==> src/rtl/plic_pkg.sv <==
// Shared definitions for the PLIC interrupt gateway: cell state encoding and ID decode helper.
package plic_pkg;

  typedef enum logic [1:0] {
    IDLE    = 2'd0,
    PENDING = 2'd1,
    CLAIMED = 2'd2
  } cell_state_e;

  // One bit of the ID -> onehot decode; ID 0 and out-of-range IDs never match.
  function automatic logic id_is(input int unsigned id, input int unsigned src_id);
    return id == src_id;
  endfunction

endpackage

==> src/rtl/plic_gateway_cell.sv <==
// One interrupt source: 2-flop synchroniser, rise detect, saturating edge counter and service FSM.
module plic_gateway_cell
  import plic_pkg::*;
#(
  parameter int EDGE_CNT_BITS = 3
) (
  input  logic clk,
  input  logic rstn,
  input  logic src_i,
  input  logic el_i,
  input  logic claim_hit_i,
  input  logic complete_hit_i,
  output logic ip_o,
  output logic claimed_o
);

  localparam logic [EDGE_CNT_BITS-1:0] CNT_MAX = '1;

  logic                     s1_q, s2_q, prev_q;
  logic [EDGE_CNT_BITS-1:0] cnt_q;
  cell_state_e              state_q;
  logic                     rise;

  assign rise      = s2_q & ~prev_q;
  assign ip_o      = (state_q == PENDING);
  assign claimed_o = (state_q == CLAIMED);

  always_ff @(posedge clk) begin
    if (!rstn) begin
      s1_q    <= 1'b0;
      s2_q    <= 1'b0;
      prev_q  <= 1'b0;
      cnt_q   <= '0;
      state_q <= IDLE;
    end else begin
      s1_q   <= src_i;
      s2_q   <= s1_q;
      prev_q <= s2_q;

      // Edges arriving while busy are banked for later re-pends; level mode keeps no bank.
      if (!el_i)
        cnt_q <= '0;
      else if (rise && state_q != IDLE && cnt_q != CNT_MAX)
        cnt_q <= cnt_q + 1'b1;

      case (state_q)
        IDLE: begin
          if (el_i) begin
            if (rise)
              state_q <= PENDING;
            else if (cnt_q != '0) begin
              state_q <= PENDING;
              cnt_q   <= cnt_q - 1'b1;
            end
          end else if (s2_q) begin
            state_q <= PENDING;
          end
        end
        PENDING: if (claim_hit_i)    state_q <= CLAIMED;
        CLAIMED: if (complete_hit_i) state_q <= IDLE;
        default: state_q <= IDLE;
      endcase
    end
  end

endmodule

==> src/rtl/plic_gateway.sv <==
// PLIC gateway top: per-target in-service IDs, claim/complete arbitration and one cell per source.
module plic_gateway
  import plic_pkg::*;
#(
  parameter int SOURCES       = 8,
  parameter int SOURCES_BITS  = 4,
  parameter int TARGETS       = 1,
  parameter int EDGE_CNT_BITS = 3
) (
  input  logic                                   clk,
  input  logic                                   rstn,
  input  logic [SOURCES-1:0]                     src,
  input  logic [SOURCES:0]                       el,
  input  logic [TARGETS-1:0][SOURCES_BITS-1:0]   id,
  input  logic [TARGETS-1:0]                     claim,
  input  logic [TARGETS-1:0]                     complete,
  output logic [SOURCES-1:0]                     ip
);

  logic [TARGETS-1:0][SOURCES_BITS-1:0] svc_id_q, svc_id_d;
  logic [SOURCES-1:0] claim_hit, complete_hit, claimed;
  logic [SOURCES-1:0] claim_v, cmpl_v;
  logic               unused_el0;

  assign unused_el0 = el[0];

  // Targets are scanned in order and a source already taken this cycle is masked,
  // so the lowest-numbered target wins a contested claim.
  always_comb begin
    claim_hit    = '0;
    complete_hit = '0;
    svc_id_d     = svc_id_q;
    claim_v      = '0;
    cmpl_v       = '0;
    for (int t = 0; t < TARGETS; t++) begin
      for (int i = 0; i < SOURCES; i++) begin
        claim_v[i] = id_is(32'(id[t]), unsigned'(i + 1)) & ip[i] & ~claim_hit[i];
        cmpl_v[i]  = id_is(32'(svc_id_q[t]), unsigned'(i + 1)) & claimed[i];
      end
      if (complete[t] && |cmpl_v) begin
        complete_hit = complete_hit | cmpl_v;
        svc_id_d[t]  = '0;
      end
      if (claim[t] && !complete[t] && |claim_v) begin
        claim_hit   = claim_hit | claim_v;
        svc_id_d[t] = id[t];
      end
    end
  end

  always_ff @(posedge clk) begin
    if (!rstn) svc_id_q <= '0;
    else       svc_id_q <= svc_id_d;
  end

  for (genvar g = 0; g < SOURCES; g++) begin : g_cell
    plic_gateway_cell #(
      .EDGE_CNT_BITS (EDGE_CNT_BITS)
    ) u_cell (
      .clk            (clk),
      .rstn           (rstn),
      .src_i          (src[g]),
      .el_i           (el[g+1]),
      .claim_hit_i    (claim_hit[g]),
      .complete_hit_i (complete_hit[g]),
      .ip_o           (ip[g]),
      .claimed_o      (claimed[g])
    );
  end

endmodule
==> config.mk <==
export PLATFORM = ihp-sg13g2
export DESIGN_NAME = plic_gateway
export DESIGN_NICKNAME = d
export VERILOG_FILES = /design/src/rtl/plic_pkg.sv /design/src/rtl/plic_gateway_cell.sv /design/src/rtl/plic_gateway.sv
export SDC_FILE = /design/constraint.sdc
export NUM_CORES = 1
export LEC_CHECK = 0
export BUFFER_PORTS_ARGS = -buffer_cell sg13g2_buf_2
export CAP_MARGIN = 20
export CELL_PAD_IN_SITES_DETAIL_PLACEMENT = 0
export CELL_PAD_IN_SITES_GLOBAL_PLACEMENT = 1
export CORE_UTILIZATION = 30
export CTS_BUF_LIST = sg13g2_buf_4 sg13g2_buf_8 sg13g2_buf_16
export CTS_CLUSTER_SIZE = 4
export DETAILED_ROUTE_END_ITERATION = 7
export PLACE_DENSITY = 0.55
export SETUP_SLACK_MARGIN = 0.15
export SYNTH_ARGS = -nofsm -noshare
export SYNTH_HDL_FRONTEND = slang
export SYNTH_SLANG_ARGS = --single-unit
==> constraint.sdc <==
create_clock -name clk -period 2.1 [get_ports clk]
set_input_delay 0.21 -clock clk [delete_from_list [all_inputs] [get_ports clk]]
set_output_delay 0.21 -clock clk [all_outputs]
set_load 0.02 [all_outputs]
==> flow_results.org, run 1 <==
** Timing
- Setup repair after global routing missed its margin :: no
- The final max-slew violation count is 0.
- The worst path uses 52.3% of the clock period.
- Final total negative setup slack :: 0 ps
- Once routing completed, OpenROAD measured the worst setup slack at 1000 ps.
- Between clock sinks in the finished design, the worst skew comes to 10.9 ps.
- Based on the critical path, the design can be clocked at up to 0.910 GHz.
- For the pin with the worst max-slew slack, the measured transition is 234 ps.
- Max-fanout violation count :: 1
- The routed design could run at a clock period as short as 1100 ps.
- Measured against its own limit, the worst slew margin works out to 90.7%.
- The number of hold-slack violations in the final timing report is 0.
- Setup violations remaining at the end of the flow were counted as 0.

** Logic synthesis
- The cell count after synthesis came out at 425.
- In this run, distinct cell masters in the synthesized netlist total 27.
- Of the synthesized area, sequential elements account for 50.6%.
- In this run the mean area of a mapped cell was 15.5 um2.
- Total of flip-flops plus latches after synthesis :: 68
- The mapped netlist covers 6580 um2.
- For this run, the number of Yosys warnings is 1.
- For this run, the leading register cell type out of synthesis is sg13g2_dfrbpq_1.

** Route
- Detailed Route WL :: 11600 um
- In this run the remaining antenna-violating nets after routing total 0.
- For this run, design rule violations remaining after detail routing come to 0.
- Summed over all nets, wire length on Metal3 after detailed routing comes to 5130 um.
- Via count of the routed design :: 3043
- Routed length on Metal4 :: 120 um
- After detailed routing, the average wire length per cell comes to 21.2 um.
- Drt initial violations :: 131
- WL Metal2 :: 6350 um
- Vias per cell :: 5.56
- Number of optimization iterations in the first detailed-route pass :: 4

** Floorplanning
- The floorplan has 38 rows.
- Num ports :: 33
- Height of the die :: 183 um
- For this floorplan the total number of well-tap instances is 0.
- Area of the core region :: 21200 um2
- Die width :: 183 um
- The floorplan step defined a die boundary enclosing 33500 um2.
- The initial utilization of the core area, before any placement, comes to 31.0%.

** Setup path
- The startpoint identified for the worst register-to-register timing path is g_cell[4].u_cell.state_q[0]$_SDFFE_PN0P_.
- Master of the slowest instance on the critical path :: sg13g2_dfrbpq_1
- The number of buffers and inverters on the critical path is 0.
- The largest single stage delay on the critical path is 200 ps.
- Startpoint class of the critical path :: flop
- Critical Path RT :: 2270 ps
- For flop-to-flop paths, the worst setup slack is 1000 ps.
- The setup path with the least slack is of type flop to flop.
- Critical path peak fanout :: 4
- For the worst setup path, the data arrival time is 1270 ps.
- In this run the worst setup path begins at g_cell[4].u_cell.state_q[0]$_SDFFE_PN0P_.
- Endpoint type of the worst setup path :: flop
- On the critical path the largest part of the delay comes from simple AND/OR/NAND/NOR gates.
- Cell breakdown of the critical path :: nor2b_1, nand3_1, and4_1, a21oi_2, nand2b_2, o21ai_1

** Pwr
- Share of power burned in registers :: 50.3%
- Part of the power in combinational logic :: 4.1%
- In this run the static leakage power is 852 nW.
- The share of total power dissipated in the clock network is 45.6%.
- Net switching is 16.1% of the power.
- Largest vdd supply drop :: 6170 uV
- Int Pwr :: 3.00 mW
- Switching power of the nets :: 577 uW
- Final Power :: 3.57 mW
- Power per cell area :: 441 nW/um2

** Status
- The run finished, with violations left.
- The checks that failed: max-fanout violations.

** Place
- Input/output buffers :: 31
- Summing all placed instances gives a cell area of 7300 um2.
- Worst setup slack after placement :: 929 ps
- Half-perimeter wire length of the detailed placement result :: 8880 um
- Last weighted congestion value of the routability-driven placer :: 0.474

** Finish
- Measured on the finished design, the core utilization comes to 38.2%.
- Of the cells placed in the final design, the portion with a size suffix greater than 1 is 10.4%.
- Final Net Count :: 562
- Area growth, synth to finish :: 23.2%
- ANT cells :: 0
- With fillers left out, the area of the finished cells amounts to 8110 um2.
- The layout has 1379 filler cells.
- In the layout the commonest cells are sg13g2_dfrbpq_1, sg13g2_tiehi, sg13g2_nor2_1, sg13g2_nand2_1, sg13g2_a21oi_1.

** Clock tree
- Clock-pin slew reported for the worst setup and hold paths after clock tree synthesis :: 30 ps
- Buffer cell driving the clock tree root :: sg13g2_buf_8
- Number of buffers added to fix hold violations after cts :: 0
- TritonCTS built the clock tree.
- Counting along the longest clock path gives a buffer depth of 2.
- The H-tree was split into 4 levels.
- Worst skew pair latency :: 300 ps
- Buffers added to address setup during post-CTS repair amount to 0.
- Clock tree synthesis inserted a total of 17 buffers.
- CTS-repair resized insts :: 0
- CTS Sinks :: 68

** GRT
- Entering global routing, the biggest net connects 17 pins.
- The first global-routing pass estimated 18600 um of wire.
- Global routing used 4.94% of the available tracks.
- Number of global-route vias before repair :: 3111
- The initial antenna violation count is 0.
- Congestion Overflow GR :: 0

** Job
- Max Cap Viol :: 0

** Worst hold path
- The worst hold path begins at src[2].
- Path type of the worst min-delay path :: input port to flop
## through the flow
stage | instances | hold slack [ps]
2_1_floorplan | 492 | 249
3_3_place_gp | 518 | 250
3_5_place_dp | 518 | 253
4_1_cts | 547 | 42.0
5_1_grt | 547 | 22.9
6_report | 547 | 61.2
## power groups by stage
stage / logic [mW] / registers (mW) / clock network [mW]
2_1_floorplan: 0.101 / 1.81 / 0
5_1_grt: 0.167 / 1.80 / 1.74
3_3_place_gp: 0.147 / 1.81 / 0
6_report: 0.147 / 1.80 / 1.63
4_1_cts: 0.148 / 1.80 / 1.68
3_5_place_dp: 0.148 / 1.81 / 0
## registers in the layout, indices dropped and copies added, names as in the netlist
| signal | count |
|---|---|
| g_cell.u_cell.cnt_q | 24 |
| g_cell.u_cell.prev_q | 8 |
| g_cell.u_cell.s1_q | 8 |
| g_cell.u_cell.s2_q | 8 |
| g_cell.u_cell.state_q | 16 |
| svc_id_q | 4 |
## layer usage
layer,share of wire (%),track usage [%]
Metal2,55,12.1
Metal3,44,8.07
Metal4,1.0,0
Metal5,0,0
## path summary, 6_finish.rpt
path                                       to  depth (start not counted)
max                  svc_id_q[3]$_SDFFE_PN0P_                          6
min          g_cell[2].u_cell.s1_q$_SDFF_PN0_                          2
max reg2reg          svc_id_q[3]$_SDFFE_PN0P_                          6
min reg2reg  g_cell[5].u_cell.s2_q$_SDFF_PN0_                          1
## area by class of cell
class	instances	area (um2)	area share, %
clock inverter	12	65.3	0.805
sequential	68	3330	41.1
clock buffer	17	749	9.24
multi-input combinational	320	3000	37.0
inverter	23	127	1.57
timing repair buffer	39	339	4.18
tie	68	494	6.09
## worst register-to-register path, delay by kind of cell, from the launching register on
| kind | cells | stage delay (ps) |
|---|---|---|
| AND/OR/NAND/NOR | 4 | 600 |
| flip-flops | 1 | 200 |
| AO/OA/AOI/OAI | 2 | 160 |
## cells by family (layout without fill, tap and decap cells)
logic type | count (synthesis) | count (layout) | share of synthesized area, %
simple gates | 225 | 225 | 30.2
compound gates | 93 | 93 | 14.3
flops | 68 | 68 | 50.6
buf+inv | 36 | 91 | 3.61
mux | 2 | 2 | 1.16
other cells | 1 | 68 | 0.110
## cells in the mapped netlist (6+ instances only)
library cell     instances  area (um2)
sg13g2_or3_1             7        88.9
sg13g2_a22oi_1           6        65.1
sg13g2_nor2_1           43         312
sg13g2_o21ai_1          35         318
sg13g2_inv_1            22         120
sg13g2_nand2_1          40         290
sg13g2_dfrbpq_1         68        3330
sg13g2_a21oi_1          36         327
sg13g2_buf_1            12        87.1
sg13g2_and2_1           26         236
sg13g2_nand3_1          23         209
sg13g2_or2_1            13         118
sg13g2_nor2b_1          18         163
sg13g2_nand2b_1         25         227
sg13g2_a221oi_1         15         218
sg13g2_nor4_1           11         120
No activity file was read; power rests on OpenSTA's default activity.
==> run 2, diff against run 1 <==
ABC_AREA = 1   (was not set)
PLACE_DENSITY = 0.58   (was 0.55)
clock period = 0.9 ns   (was 2.1 ns; I/O delays follow)
==> run 2 against run 1 <==
Against the previous run:
- the flow finishes with violations (max-fanout violations, negative setup slack)
- sequential share of layout area is 10 points lower
- setup slack worse by 1300 ps
- cell area is 34% higher
- clock power is 130% higher
- cell count is 53% higher
- total power is 150% higher
==> flow_results.org, run 2 <==
** Route
- Routed length on Metal4 :: 195 um (was 120 um)
- The violation count after the first detailed-route iteration came to 146 (was 131).
- The antenna violation net count after detailed routing came to 0 (unchanged).
- The total wire length after detailed routing is 14500 um (was 11600 um).
- Total length of routed Metal3 wires :: 6100 um (was 5130 um)
- Vias per cell :: 4.72 (was 5.56)
- Final routed DRC violation total :: 0 (unchanged)
- The number of vias in the routed layout was 3946 (was 3043).
- The wire length per cell came to 17.4 um (was 21.2 um).
- WL Metal2 :: 8210 um (was 6350 um)
- Number of optimization iterations in the first detailed-route pass :: 4 (unchanged)

** Timing
- The fmax came to 0.864 GHz (was 0.910 GHz).
- Crit path time final :: 1160 ps (was 1100 ps)
- The relative max-transition margin was 93.1% (was 90.7%).
- The accumulated negative setup slack was -4180 ps (was 0 ps).
- Actual slew at the worst max-slew pin :: 174 ps (was 234 ps)
- Tcrit/Tclk final :: 129% (was 52.3%)
- Final Hold Slack :: 35.9 ps (was 61.2 ps)
- The clock skew was 6.82 ps (was 10.9 ps).
- Max-slew violation count :: 0 (unchanged)
- Setup repair after global routing missed its margin :: yes (was no)
- The worst setup margin came to -258 ps (was 1000 ps).
- Final hold violations :: 0 (unchanged)
- Final setup violating endpoints :: 40 (was 0)
- Max-fanout violation count :: 1 (unchanged)

** Floorplanning
- The core area is 23300 um2 (was 21200 um2).
- Total number of tap cells :: 0 (unchanged)
- Height of the die :: 190 um (was 183 um)
- Initial standard-cell utilization of the core :: 30.8% (was 31.0%)
- Die width :: 190 um (was 183 um)
- Floorplan die area :: 36000 um2 (was 33500 um2)
- Num ports :: 33 (unchanged)
- Floorplan row count :: 40 (was 38)

** Finish
- Leaving out fill and tap cells, the most frequent cell in the layout is sg13g2_buf_1.
- Leading cell types in the layout, fill and taps excluded: sg13g2_buf_1, sg13g2_inv_1, sg13g2_tiehi, sg13g2_nand2_1, sg13g2_buf_2 (was sg13g2_dfrbpq_1, sg13g2_tiehi, sg13g2_nor2_1, sg13g2_nand2_1, sg13g2_a21oi_1).
- The register with the highest flop count is g_cell.u_cell.cnt_q (unchanged).
- Final Net Count :: 848 (was 562)
- The number of flip-flops under the largest register name is 24 (unchanged).
- Final instance area :: 10900 um2 (was 8110 um2)
- The diode insertion count for antenna repair was 0 (unchanged).
- Fraction of layout cells with a size suffix above 1 :: 29.4% (was 10.4%)
- The synthesis-to-finish area growth is 51.4% (was 23.2%).
- Regs by FF count: g_cell.u_cell.cnt_q: 24 flops, g_cell.u_cell.state_q: 16 flops (unchanged).

** Logic synthesis
- The compound-gate portion of the synthesized area came to 12.7% (was 14.3%).
- The total of warnings raised by yosys came to 1 (unchanged).
- List of most frequent post-synthesis cells: sg13g2_inv_1, sg13g2_nand2_1, sg13g2_dfrbpq_1 (was sg13g2_dfrbpq_1, sg13g2_nor2_1, sg13g2_nand2_1).
- Share of Yosys cell area claimed by the top area cell type :: 46.4% (was 50.6%)
- The simple-gate area share of the yosys netlist was 30.9% (was 30.2%).
- Most used DFF post-synth :: sg13g2_dfrbpq_1 (unchanged)
- The cell accounting for the most synthesized area is sg13g2_dfrbpq_1 (unchanged).
- The post-synthesis xor/xnor area fraction was 0% (unchanged).
- The gate count of the mapped netlist was 540 (was 425).
- The combined area of all synthesized cells was 7190 um2 (was 6580 um2).
- The sequential fraction of the synthesis area was 46.4% (was 50.6%).
- The proportion of synthesized area in mux cells is 0% (was 1.16%).
- Most frequent cell after synthesis :: sg13g2_inv_1 (was sg13g2_dfrbpq_1)
- Total of flip-flops plus latches after synthesis :: 68 (unchanged)
- Largest cells by area after synthesis: sg13g2_dfrbpq_1, sg13g2_inv_1, sg13g2_nand2_1 (was sg13g2_dfrbpq_1, sg13g2_a21oi_1, sg13g2_o21ai_1).
- Yosys cell types :: 28 (was 27)
- The per-instance average area after synthesis is 13.3 um2 (was 15.5 um2).
- The combinational family with the most area after synthesis is simple AND/OR/NAND/NOR gates (unchanged).

** Job
- Max Cap Viol :: 0 (unchanged)

** Clock tree
- The clock root buffer is sg13g2_buf_8 (unchanged).
- The total number of H-tree levels was 4 (unchanged).
- CTS tree :: done (unchanged)
- The clock latency on the worst-skew pair came to 300 ps (about the same).
- The total clock buffers created by CTS was 17 (unchanged).
- Maximum count of clock buffers along a single path :: 2 (unchanged)
- CTS Sinks :: 68 (unchanged)
- The clock transition at the registers of the reported paths was 30 ps (about the same).

** Pwr
- Int Pwr :: 7.29 mW (was 3.00 mW)
- Switching Fraction :: 17.4% (was 16.1%)
- The combinational share of power was 8.9% (was 4.1%).
- The power per unit of standard cell area was 811 nW/um2 (was 441 nW/um2).
- Share of power burned in registers :: 47.9% (was 50.3%)
- Switching power of the nets :: 1.54 mW (was 577 uW)
- Largest vdd supply drop :: 26200 uV (was 6170 uV)
- The part of the power in the clock network came to 43.3% (was 45.6%).
- Leak :: 825 nW (was 852 nW)

** GRT
- Number of antenna violations at the first check in global routing :: 0 (unchanged)
- Pin count of the biggest net entering global routing :: 17 (unchanged)
- The via count of the first global-routing pass was 4161 (was 3111).
- The global-route wire length before repair was 23600 um (was 18600 um).
- Congestion Overflow GR :: 0 (unchanged)
- The overall track demand over capacity in global routing came to 5.69% (was 4.94%).

** Worst hold path
- Path type of the worst min-delay path :: input port to flop (unchanged)

** Setup path
- The sort of element at the end of the critical path was a flop (unchanged).
- Start-to-end type of the worst setup path :: flop to flop (unchanged)
- CP Data Arrival Time :: 1340 ps (was 1270 ps)
- The largest fanout on the critical path came to 4 (unchanged).
- The required time reported for the critical path endpoint is 1080 ps (was 2270 ps).
- Startpoint class of the critical path :: flop (unchanged)

** Place
- The number of port buffers was 31 (unchanged).
- The routability congestion estimate from global placement came to 0.480 (was 0.474).
- The total cell area at the placement stage was 8900 um2 (was 7300 um2).
- Half-perimeter wire length of the detailed placement result :: 10900 um (was 8880 um)

** Status
- Violations in the final reports: max-fanout violations, negative setup slack (was max-fanout violations).
- Status :: complete, but fails checks (unchanged)
[run 2: stage by stage]
step           util, %  setup WS, ps  total power, mW  cells
2_1_floorplan        -         -34.7             4.58    607
3_3_place_gp      38.2          -183             4.83    745
3_5_place_dp      38.2          -199             4.83    745
4_1_cts           44.9          -170             8.87    817
5_1_grt           46.7          -338             9.16    836
6_report          46.7          -258             8.82    836
[run 2: critical path, stage by stage, from the launching register on]
cell             delay (ps)
sg13g2_dfrbpq_2         190
sg13g2_nor2b_2           90
sg13g2_nand3_1           60
sg13g2_nand2_2           60
sg13g2_nor3_2           100
sg13g2_nand3_1          110
sg13g2_buf_4            100
sg13g2_nand2_2           60
sg13g2_buf_1            100
sg13g2_nand3_1          100
sg13g2_a21oi_2           70
[run 2: what timing repair did]
action	4_1_cts	5_1_grt
endpoints found under the setup margin	52	52
hold buffers	13	0
hold endpoints to repair	17	0
resized for setup	64	49
pin swaps	32	42
setup buffers	27	19
[run 2: final timing paths]
check | from | to | slack [ps] | cells after the start
worst max-delay path | g_cell[5].u_cell.state_q[0]$_SDFFE_PN0P_ | svc_id_q[2]$_SDFFE_PN0P_ | -260 | 10
worst min-delay path | rstn | g_cell[4].u_cell.s1_q$_SDFF_PN0_ | 40 | 4
worst max register to register | g_cell[5].u_cell.state_q[0]$_SDFFE_PN0P_ | svc_id_q[2]$_SDFFE_PN0P_ | -260 | 10
worst min register to register | g_cell[6].u_cell.s1_q$_SDFF_PN0_ | g_cell[6].u_cell.s2_q$_SDFF_PN0_ | 250 | 2
[run 2: cells by family after synthesis]
family,Yosys count
AO/OA/AOI/OAI,94
buffers and inverters,121
flip-flops,68
other,1
AND/OR/NAND/NOR,256
[run 2: area by class of cell]
| cell class | count | area (um2) |
|---|---|---|
| flip-flops and latches | 68 | 3370 |
| tie cells | 68 | 494 |
| repair buffers | 213 | 2030 |
| multi-input cells | 350 | 3530 |
| inverters | 105 | 622 |
| clock buffers | 17 | 749 |
| fillers | 1496 | 12400 |
| clock inverters | 15 | 81.6 |
[run 2: power by group through the flow]
stage / sequential, mW / combinational [mW] / clock (mW)
after global placement: 4.25 / 0.577 / 0
final: 4.22 / 0.781 / 3.82
after floorplan: 4.25 / 0.329 / 0
after detailed placement: 4.25 / 0.577 / 0
after global routing: 4.23 / 0.870 / 4.07
after CTS: 4.22 / 0.721 / 3.93
[run 2: layer usage]
metal,part of all wire (%),track usage [%]
Metal4,1.3,0
Metal2,57,14.3
Metal5,0,0
Metal3,42,9.07
==> run 3, diff against run 2 <==
PLACE_DENSITY = 0.56   (was 0.58)
clock period = 1.1 ns   (was 0.9 ns; I/O delays follow)
==> run 3 against run 2 <==
Against the previous run:
- the flow still finishes with violations (max-fanout violations, negative setup slack)
- setup slack better by 230 ps
- first-iteration DRC count up 6.2%
- cell count shrank 9.0%
- wire length down 6.4%
- fmax up 3.0%
- highest routed layer unchanged
- sequential share of layout area grew 2.7 points
- critical path type unchanged
- hold slack got worse by 17 ps
- flip-flop and latch count unchanged
- sequential power is 18% lower
- total power down 19%
- combinational power is 33% lower
==> flow_results.org, run 3 (synthesis results as in run 2) <==
** Route
- Vias per cell :: 4.92 (was 4.72)
- The uppermost layer routed was Metal4 (unchanged).
- Routed length on Metal4 :: 131 um (was 195 um)
- The number of vias in the routed layout came to 3743 (was 3946).
- Detailed Route WL :: 13600 um (was 14500 um)
- Final routed DRC violation total :: 0 (unchanged)
- The amount of wire on Metal3 after detailed routing was 6020 um (was 6100 um).
- Number of optimization iterations in the first detailed-route pass :: 4 (unchanged)
- The violation count after the first detailed-route iteration was 155 (was 146).
- WL Metal2 :: 7420 um (was 8210 um)
- Antenna-violating nets left :: 0 (unchanged)
- Routed length per instance :: 17.8 um (was 17.4 um)

** Place
- Worst setup slack after placement :: -21.3 ps (was -199 ps)
- Post-placement cell area :: 8150 um2 (was 8900 um2)
- Cells after DPL :: 661 (was 745)
- Input/output buffers :: 31 (unchanged)
- Half-perimeter wire length of the detailed placement result :: 9940 um (was 10900 um)
- Last weighted congestion value of the routability-driven placer :: 0.463 (was 0.480)

** Clock tree
- Worst skew pair latency :: 310 ps (was 300 ps)
- Inserted Clock Buffers :: 17 (unchanged)
- CTS Sinks :: 68 (unchanged)
- The clock root buffer is sg13g2_buf_8 (unchanged).
- CTS tree :: done (unchanged)
- Count of H-tree levels built during CTS :: 4 (unchanged)
- Maximum count of clock buffers along a single path :: 2 (unchanged)
- The clock transition at the registers of the reported paths is 30 ps (about the same).

** Finish
- The fraction of final layout cells sized beyond drive strength 1 came to 24.0% (was 29.4%).
- The synthesis-to-finish area growth came to 39.0% (was 51.4%).
- Leading cell types in the layout, fill and taps excluded: sg13g2_inv_1, sg13g2_buf_1, sg13g2_nand2_1, sg13g2_tiehi, sg13g2_dfrbpq_1 (was sg13g2_buf_1, sg13g2_inv_1, sg13g2_tiehi, sg13g2_nand2_1, sg13g2_buf_2).
- Most frequent standard cell in the layout excluding fill and tap cells :: sg13g2_inv_1 (was sg13g2_buf_1)
- ANT cells :: 0 (unchanged)
- The final core area utilization came to 42.9% (was 46.7%).
- The final net count is 776 (was 848).
- Number of fill cells in the layout :: 1511 (was 1496)
- The filler-free cell count of the finished design is 761 (was 836).
- Regs by FF count: g_cell.u_cell.cnt_q: 24 flops, g_cell.u_cell.state_q: 16 flops (unchanged).
- The cell area after layout was 9990 um2 (was 10900 um2).
- Max reg flops :: 24 (unchanged)
- The register with the highest flop count is g_cell.u_cell.cnt_q (unchanged).

** Floorplanning
- Num ports :: 33 (unchanged)
- The die area was 36000 um2 (unchanged).
- Height of the die :: 190 um (unchanged)
- Total number of tap cells :: 0 (unchanged)
- The width of the die was 190 um (unchanged).
- Area of the core region :: 23300 um2 (unchanged)
- The total number of placement rows was 40 (unchanged).
- Initial standard-cell utilization of the core :: 30.8% (unchanged)

** Pwr
- Final Power :: 7.11 mW (was 8.82 mW)
- The combinational share of power is 7.4% (was 8.9%).
- The part of the power in the clock network is 44.0% (was 43.3%).
- Leak :: 876 nW (was 825 nW)
- The power per unit of standard cell area is 712 nW/um2 (was 811 nW/um2).
- Int Pwr :: 5.88 mW (was 7.29 mW)
- Switching power of the nets :: 1.23 mW (was 1.54 mW)
- Share of power burned in registers :: 48.6% (was 47.9%)
- Largest vdd supply drop :: 8570 uV (was 26200 uV)
- The net switching share of the total power is 17.3% (was 17.4%).

** GRT
- The global-route wire length before repair is 21300 um (was 23600 um).
- The via count of the first global-routing pass came to 3725 (was 4161).
- The total grt overflow came to 0 (unchanged).
- Pin count of the biggest net entering global routing :: 17 (unchanged)
- The initial antenna violation count came to 0 (unchanged).
- Total global-route track usage :: 5.19% (was 5.69%)

** Timing
- Fmax achieved :: 0.889 GHz (was 0.864 GHz)
- The worst setup margin was -24.4 ps (was -258 ps).
- The minimum clock period was 1120 ps (was 1160 ps).
- Final total negative setup slack :: -63.2 ps (was -4180 ps)
- The number of hold-slack violations in the final timing report came to 0 (unchanged).
- Final setup violating endpoints :: 3 (was 40)
- Relative slew margins :: 91.5% (was 93.1%)
- The final max-slew violation count was 0 (unchanged).
- Skew final :: 15.3 ps (was 6.82 ps)
- Tcrit/Tclk final :: 102% (was 129%)
- Max-fanout violation count :: 1 (unchanged)
- The transition at the pin with the smallest max-transition slack was 214 ps (was 174 ps).
- The worst hold margin is 19.2 ps (was 35.9 ps).
- Setup repair after global routing missed its margin: yes (unchanged).

** Setup path
- Startpoint class of the critical path :: flop (unchanged)
- The data arrival time at the worst-slack endpoint came to 1320 ps (was 1340 ps).
- The largest fanout on the critical path was 3 (was 4).
- The type of the setup path with the least slack was flop to flop (unchanged).
- The sort of element at the end of the critical path was a flop (unchanged).
- Critical Path RT :: 1290 ps (was 1080 ps)

** Job
- Max Cap Viol :: 0 (unchanged)

** Status
- Violations in the final reports :: max-fanout violations, negative setup slack (unchanged)
- Status :: complete, but fails checks (unchanged)

** Worst hold path
- Path type of the worst min-delay path :: input port to flop (unchanged)
## run 3: final timing paths
path | startpoint | to | slack (ps) | cells after the start
worst max-delay path | g_cell[1].u_cell.state_q[0]$_SDFFE_PN0P_ | g_cell[3].u_cell.state_q[0]$_SDFFE_PN0P_ | -20 | 9
worst min-delay path | el[8] | g_cell[7].u_cell.cnt_q[2]$_SDFF_PN0_ | 20 | 3
worst max register to register | g_cell[1].u_cell.state_q[0]$_SDFFE_PN0P_ | g_cell[3].u_cell.state_q[0]$_SDFFE_PN0P_ | -20 | 9
worst min register to register | g_cell[6].u_cell.s1_q$_SDFF_PN0_ | g_cell[6].u_cell.s2_q$_SDFF_PN0_ | 250 | 2
## run 3: repair_timing
action | in CTS | in global routing
gates resized for setup | 30 | 68
setup buffers | 17 | 42
hold endpoints to repair | 9 | 3
hold buffers | 9 | 3
pin swaps | 18 | 40
endpoints found under the setup margin | 37 | 47
## run 3: per-layer routing
metal	vias to the layer above	GRT usage (%)
Metal1	2153	-
Metal2	1552	12.4
Metal3	38	8.72
Metal4	0	0
Metal5	-	0
## run 3: layout make-up
class | instances | area, um2 | area share (%)
sequential | 68 | 3360 | 33.7
multi-input combinational | 350 | 3330 | 33.4
timing repair buffer | 141 | 1370 | 13.7
clock buffer | 17 | 749 | 7.50
inverter | 105 | 613 | 6.14
tie | 68 | 494 | 4.94
clock inverter | 12 | 65.3 | 0.654
## run 3: power groups by stage
stage	clock [mW]	sequential [mW]	combinational, mW
finish	3.13	3.46	0.527
global route	3.33	3.46	0.589
CTS	3.20	3.45	0.445
detailed placement	0	3.48	0.394
global placement	0	3.47	0.393
floorplan	0	3.47	0.261
## run 3: worst max-delay path, stage by stage (launching register included)
cell	delay [ps]
sg13g2_dfrbpq_2	190
sg13g2_nor2b_2	130
sg13g2_nand3_1	130
sg13g2_nand2_2	50
sg13g2_nor3_2	40
sg13g2_nand3_1	60
sg13g2_buf_2	100
sg13g2_nand3_1	130
sg13g2_a21oi_1	130
sg13g2_nor2b_1	50
